**config.mk**
```make
export PLATFORM = ihp-sg13g2
export DESIGN_NAME = seq_ripple_subtractor
export DESIGN_NICKNAME = d
export VERILOG_FILES = /design/src/rtl/seq_ripple_subtractor_pkg.sv /design/src/rtl/seq_ripple_subtractor_ripple_sub_chunk.sv /design/src/rtl/seq_ripple_subtractor.sv
export SDC_FILE = /design/constraint.sdc
export NUM_CORES = 1
export LEC_CHECK = 0
export ABC_AREA = 1
export BUFFER_PORTS_ARGS = -buffer_cell sg13g2_buf_4
export CORE_UTILIZATION = 57
export CTS_CLUSTER_SIZE = 7
export DETAILED_ROUTE_END_ITERATION = 8
export PLACE_DENSITY = 0.89
export SETUP_SLACK_MARGIN = 0.5
export SLEW_MARGIN = 20
export SYNTH_ARGS = -nofsm -noshare
export SYNTH_HDL_FRONTEND = slang
export SYNTH_SLANG_ARGS = --single-unit
```
**constraint.sdc**
```tcl
create_clock -name clk -period 3.1 [get_ports clk]
set_clock_uncertainty 0.1 [all_clocks]
set_input_delay 0.31 -clock clk [delete_from_list [all_inputs] [get_ports clk]]
set_output_delay 0.31 -clock clk [all_outputs]
set_load 0.01 [all_outputs]
```
**src/rtl/seq_ripple_subtractor_pkg.sv**
```systemverilog
// rtl/seq_ripple_subtractor_pkg.sv - shared state encoding and sizing helpers for the sequential subtractor
package seq_ripple_subtractor_pkg;

    typedef enum logic [1:0] {
        IDLE = 2'd0,
        BUSY = 2'd1,
        DONE = 2'd2
    } state_t;

    localparam int DEF_WIDTH = 32;
    localparam int DEF_CHUNK = 8;
    localparam int NCHUNK    = DEF_WIDTH / DEF_CHUNK;

    // A single-chunk configuration still needs a one-bit counter.
    function automatic int cnt_width(input int n);
        return (n <= 1) ? 1 : $clog2(n);
    endfunction

    localparam int CNT_W = cnt_width(NCHUNK);

endpackage

```
**src/rtl/seq_ripple_subtractor_ripple_sub_chunk.sv**
```systemverilog
// rtl/seq_ripple_subtractor_ripple_sub_chunk.sv - CHUNK-bit combinational ripple-borrow subtractor slice
module ripple_sub_chunk #(
    parameter int CHUNK = 8
) (
    input  logic [CHUNK-1:0] x,
    input  logic [CHUNK-1:0] y,
    input  logic             borrow_in,
    output logic [CHUNK-1:0] d,
    output logic             borrow_out
);

    logic [CHUNK:0] chain;

    assign chain[0] = borrow_in;

    for (genvar i = 0; i < CHUNK; i++) begin : g_bit
        assign d[i]         = x[i] ^ y[i] ^ chain[i];
        assign chain[i + 1] = (~x[i] & y[i]) | (~(x[i] ^ y[i]) & chain[i]);
    end

    assign borrow_out = chain[CHUNK];

endmodule

```
**src/rtl/seq_ripple_subtractor.sv**
```systemverilog
// rtl/seq_ripple_subtractor.sv - multi-cycle a - b - borrow_i, CHUNK bits per clock with ready/valid on both sides
module seq_ripple_subtractor
    import seq_ripple_subtractor_pkg::*;
#(
    parameter int WIDTH = DEF_WIDTH,
    parameter int CHUNK = DEF_CHUNK
) (
    input  logic             clk,
    input  logic             rst,
    input  logic             in_valid,
    output logic             in_ready,
    input  logic [WIDTH-1:0] a,
    input  logic [WIDTH-1:0] b,
    input  logic             borrow_i,
    output logic             out_valid,
    input  logic             out_ready,
    output logic [WIDTH-1:0] diff,
    output logic             borrow_o,
    output logic             zero,
    output logic             overflow
);

    localparam int NCH = WIDTH / CHUNK;
    localparam int CW  = cnt_width(NCH);

    if ((CHUNK < 1) || ((WIDTH % CHUNK) != 0)) begin : g_bad_chunk
        $error("CHUNK must evenly divide WIDTH");
    end

    state_t           state;
    logic [CW-1:0]    cnt;
    logic [WIDTH-1:0] a_reg;
    logic [WIDTH-1:0] b_reg;
    logic [WIDTH-1:0] diff_reg;
    logic             borrow_reg;

    logic [CHUNK-1:0] x;
    logic [CHUNK-1:0] y;
    logic [CHUNK-1:0] d;
    logic             chunk_borrow;
    logic [WIDTH-1:0] diff_next;
    logic             last;
    int               idx;

    // diff_next is the result with the current chunk merged in, so the
    // flags on the final chunk see the complete difference.
    always_comb begin
        idx       = int'(cnt) * CHUNK;
        x         = a_reg[idx +: CHUNK];
        y         = b_reg[idx +: CHUNK];
        diff_next = diff_reg;
        diff_next[idx +: CHUNK] = d;
    end

    assign last = (cnt == CW'(NCH - 1));

    ripple_sub_chunk #(
        .CHUNK(CHUNK)
    ) u_chunk (
        .x         (x),
        .y         (y),
        .borrow_in (borrow_reg),
        .d         (d),
        .borrow_out(chunk_borrow)
    );

    always_ff @(posedge clk) begin
        if (rst) begin
            state      <= IDLE;
            cnt        <= '0;
            a_reg      <= '0;
            b_reg      <= '0;
            borrow_reg <= 1'b0;
            diff_reg   <= '0;
            borrow_o   <= 1'b0;
            zero       <= 1'b0;
            overflow   <= 1'b0;
        end else begin
            case (state)
                IDLE: begin
                    if (in_valid) begin
                        a_reg      <= a;
                        b_reg      <= b;
                        borrow_reg <= borrow_i;
                        cnt        <= '0;
                        state      <= BUSY;
                    end
                end
                BUSY: begin
                    diff_reg   <= diff_next;
                    borrow_reg <= chunk_borrow;
                    if (last) begin
                        cnt      <= '0;
                        borrow_o <= chunk_borrow;
                        zero     <= (diff_next == '0);
                        overflow <= (a_reg[WIDTH-1] ^ b_reg[WIDTH-1]) &
                                    (diff_next[WIDTH-1] ^ a_reg[WIDTH-1]);
                        state    <= DONE;
                    end else begin
                        cnt <= cnt + CW'(1);
                    end
                end
                DONE: begin
                    if (out_ready) begin
                        state <= IDLE;
                    end
                end
                default: state <= IDLE;
            endcase
        end
    end

    assign in_ready  = (state == IDLE);
    assign out_valid = (state == DONE);
    assign diff      = diff_reg;

endmodule

```
==> reports/results.tsv <==
metric	value	unit
status	finished with violations	
failing checks	fanout limit	
Final Critical Period	2.45	ns
combinational share of power	16.0	%
Slew HR	86.7	%
RD Place Congestion	0.540	
Final period util	78.9	%
max-fanout violation count	1	
clock root cell	buf_4	
CTS H-tree lvls	4	
final setup vio count	0	
Final Core Density	75.9	%
Tightest Hold Check Type	input port to register	
top-count cell post-synth	a21oi_1	
crit path DAT	2.57	ns
Routed Antenna Nets	0	
Bufs on Longest Clock Path	2	
CTS Buf Count	17	
Max Clock Freq	409	MHz
sequential power share	61.3	%
synth cell count leaders	118 x a21oi_1, 113 x o21ai_1, 104 x dfrbpq_1	
Leakage	0.347	uW
R2R setup slack	0.65	ns
drt pass-1 iters	4	
TNS Setup	0	ns
ys flop type	dfrbpq_1	
fin nets	976	
DRC viols	0	
internal cell power	2540	uW
clock slew at reported path FFs	0.04	ns
dominant cells by area after synthesis	dfrbpq_1 52%, a21oi_1 11%, o21ai_1 10%	
Psw	683	uW
WP data required	3.22	ns
Layout area overhead	29.3	%
initial core utilization	58.7	%
core box area	0.0168	mm2
Avg Cell Area, Syn	15.2	um2
Clk Latency, worst-skew pair	0.34	ns
initial antenna violation count	0	
post-synth design cell area	0.00988	mm2
row count	34	
Slew @ Worst Pin	0.333	ns
hpwl dp	17400	um
post-synth top area cell	dfrbpq_1	
FF+latch count, synth	104	
max incr delay on CP	0.23	ns
final hold violations	0	
unrepaired setup endpoints after global routing	no	
Post-Route WL	22100	um
Tapcells	0	
Yosys cell types	31	
crit path cell chain	buf_2 -> nor2_2 -> buf_1 -> nand2_1 -> nand2_1 -> nor2_1 -> nor2_1 -> o21ai_1 -> xor2_1 -> buf_2 -> nand2_1 -> o21ai_1 -> nand3_1 -> nand2b_1 -> nor3_2 -> nand3_1 -> nor3_2 -> nand2_1 -> nor3_2 -> nand2_2 -> nand2_2	
crit path max-delay cell type	dfrbpq_2	
warnings from Yosys	1	
first-iteration detailed-routing DRC count	455	
first-pass GRT wire length	34900	um
share of post-route cells with drive strength above 1	18.6	%
port bufs	105	
Die X	167	um
Startpoint Class	register	
clk sink count	104	
vias in the first global route	5315	
I/O Pins	106	
clock power share	22.7	%
CTS tree	built	
register area share after synthesis	51.6	%
Global Route Usage Sum	10.8	%
sw frac	21.1	%
Via density	5.83	
ant diodes	0	
Gate Count Post-Synth	650	
WL per Instance	24.2	um
grt ovf	0	
Worst path most repeated cell	nand2_1	
crit-path max FO	7	
peak supply drop	4680	uV
critical path class	register to register	
max-cap violation count	0	
via count	5322	
max-slew violation count	0	
die area	0.0278	mm2
area share of the leading cell type in the synthesized netlist	51.6	%
pin count of the biggest net entering global routing	17	
die span in y	167	um
pwr/cell area	253	mW/mm2
CP endpoint kind	register	
-- layout make-up --
| class | count | area, um2 |
|---|---|---|
| sequential | 104 | 5100 |
| fill | 713 | 4060 |
| multi-input combinational | 416 | 3860 |
| timing repair buffer | 179 | 2120 |
| tie | 104 | 755 |
| inverter | 85 | 508 |
| clock buffer | 17 | 392 |
| clock inverter | 8 | 43.5 |
-- per-layer routing --
metal   vias to the layer above  GRT usage [%]  routed length [um]
Metal5                        -              0                  61
Metal4                        8          0.603                1390
Metal2                     2447           28.1               11300
Metal3                      193           16.0                9400
Metal1                     2674              -                   -
-- final timing paths --
kind,from,end,cells after the start
min,a[4],a_reg[4]$_SDFFE_PP0P_,3
max reg2reg,cnt[0]$_SDFFE_PP0P_,zero$_SDFFE_PP0P_,21
min reg2reg,a_reg[30]$_SDFFE_PP0P_,a_reg[30]$_SDFFE_PP0P_,2
max,cnt[0]$_SDFFE_PP0P_,zero$_SDFFE_PP0P_,21
-- logic make-up after synthesis --
| family | count (synthesis) | synth area share, % |
|---|---|---|
| buf+inv | 129 | 9.44 |
| flops | 104 | 51.6 |
| xor+xnor | 12 | 1.76 |
| other cells | 1 | 0.0734 |
| simple gates | 149 | 13.2 |
| compound gates | 255 | 24.0 |
-- critical path, delay by kind of cell (launching register included) --
kind                      cells  cell delay, ns
AOI/OAI and AO/OA             2            0.23
buffers and inverters         3            0.35
and+or+nand+nor              15            1.30
xor gates and xnor gates      1            0.14
DFF                           1            0.23
-- cell usage in the layout, fill, tap and decap left out, types with 8 or more instances in the layout --
master	instances
nand3_1	17
a21oi_1	118
a22oi_1	20
buf_8	18
nand2_2	21
nor2b_1	15
nor2_1	24
buf_4	107
inv_1	88
o21ai_1	113
tiehi	104
buf_1	62
buf_2	8
nand2_1	43
dfrbpq_1	102
-- power groups by stage --
stage / Combinational (uW) / Clock, uW / Sequential (uW)
after CTS: 489 / 739 / 1980
after detailed placement: 478 / 0 / 2000
after global routing: 569 / 791 / 1980
final: 516 / 733 / 1980
after floorplan: 312 / 0 / 1980
after global placement: 456 / 0 / 1990
-- per-stage QoR --
stage                     worst slack, ns  total power [uW]  area (um2)  std cells  hold WS (ns)
after CTS                           0.505              3210       12600        902       0.00793
after global routing                0.446              3340       12800        913        0.0460
after floorplan                      1.16              2300       10600        753         0.165
final                               0.654              3230       12800        913        0.0757
after detailed placement            0.449              2470       12200        873         0.180
after global placement              0.617              2450       12200        873         0.177
-- what timing repair did --
item | in CTS | in global routing
endpoints found under the setup margin | 1 | 3
pin swaps | 3 | 7
setup buffers | 4 | 10
gates cloned | 0 | 0
hold buffers | 0 | 1
resized for setup | 2 | 11
endpoints found under the hold margin | 0 | 5
(Power assumes the default switching activity.)
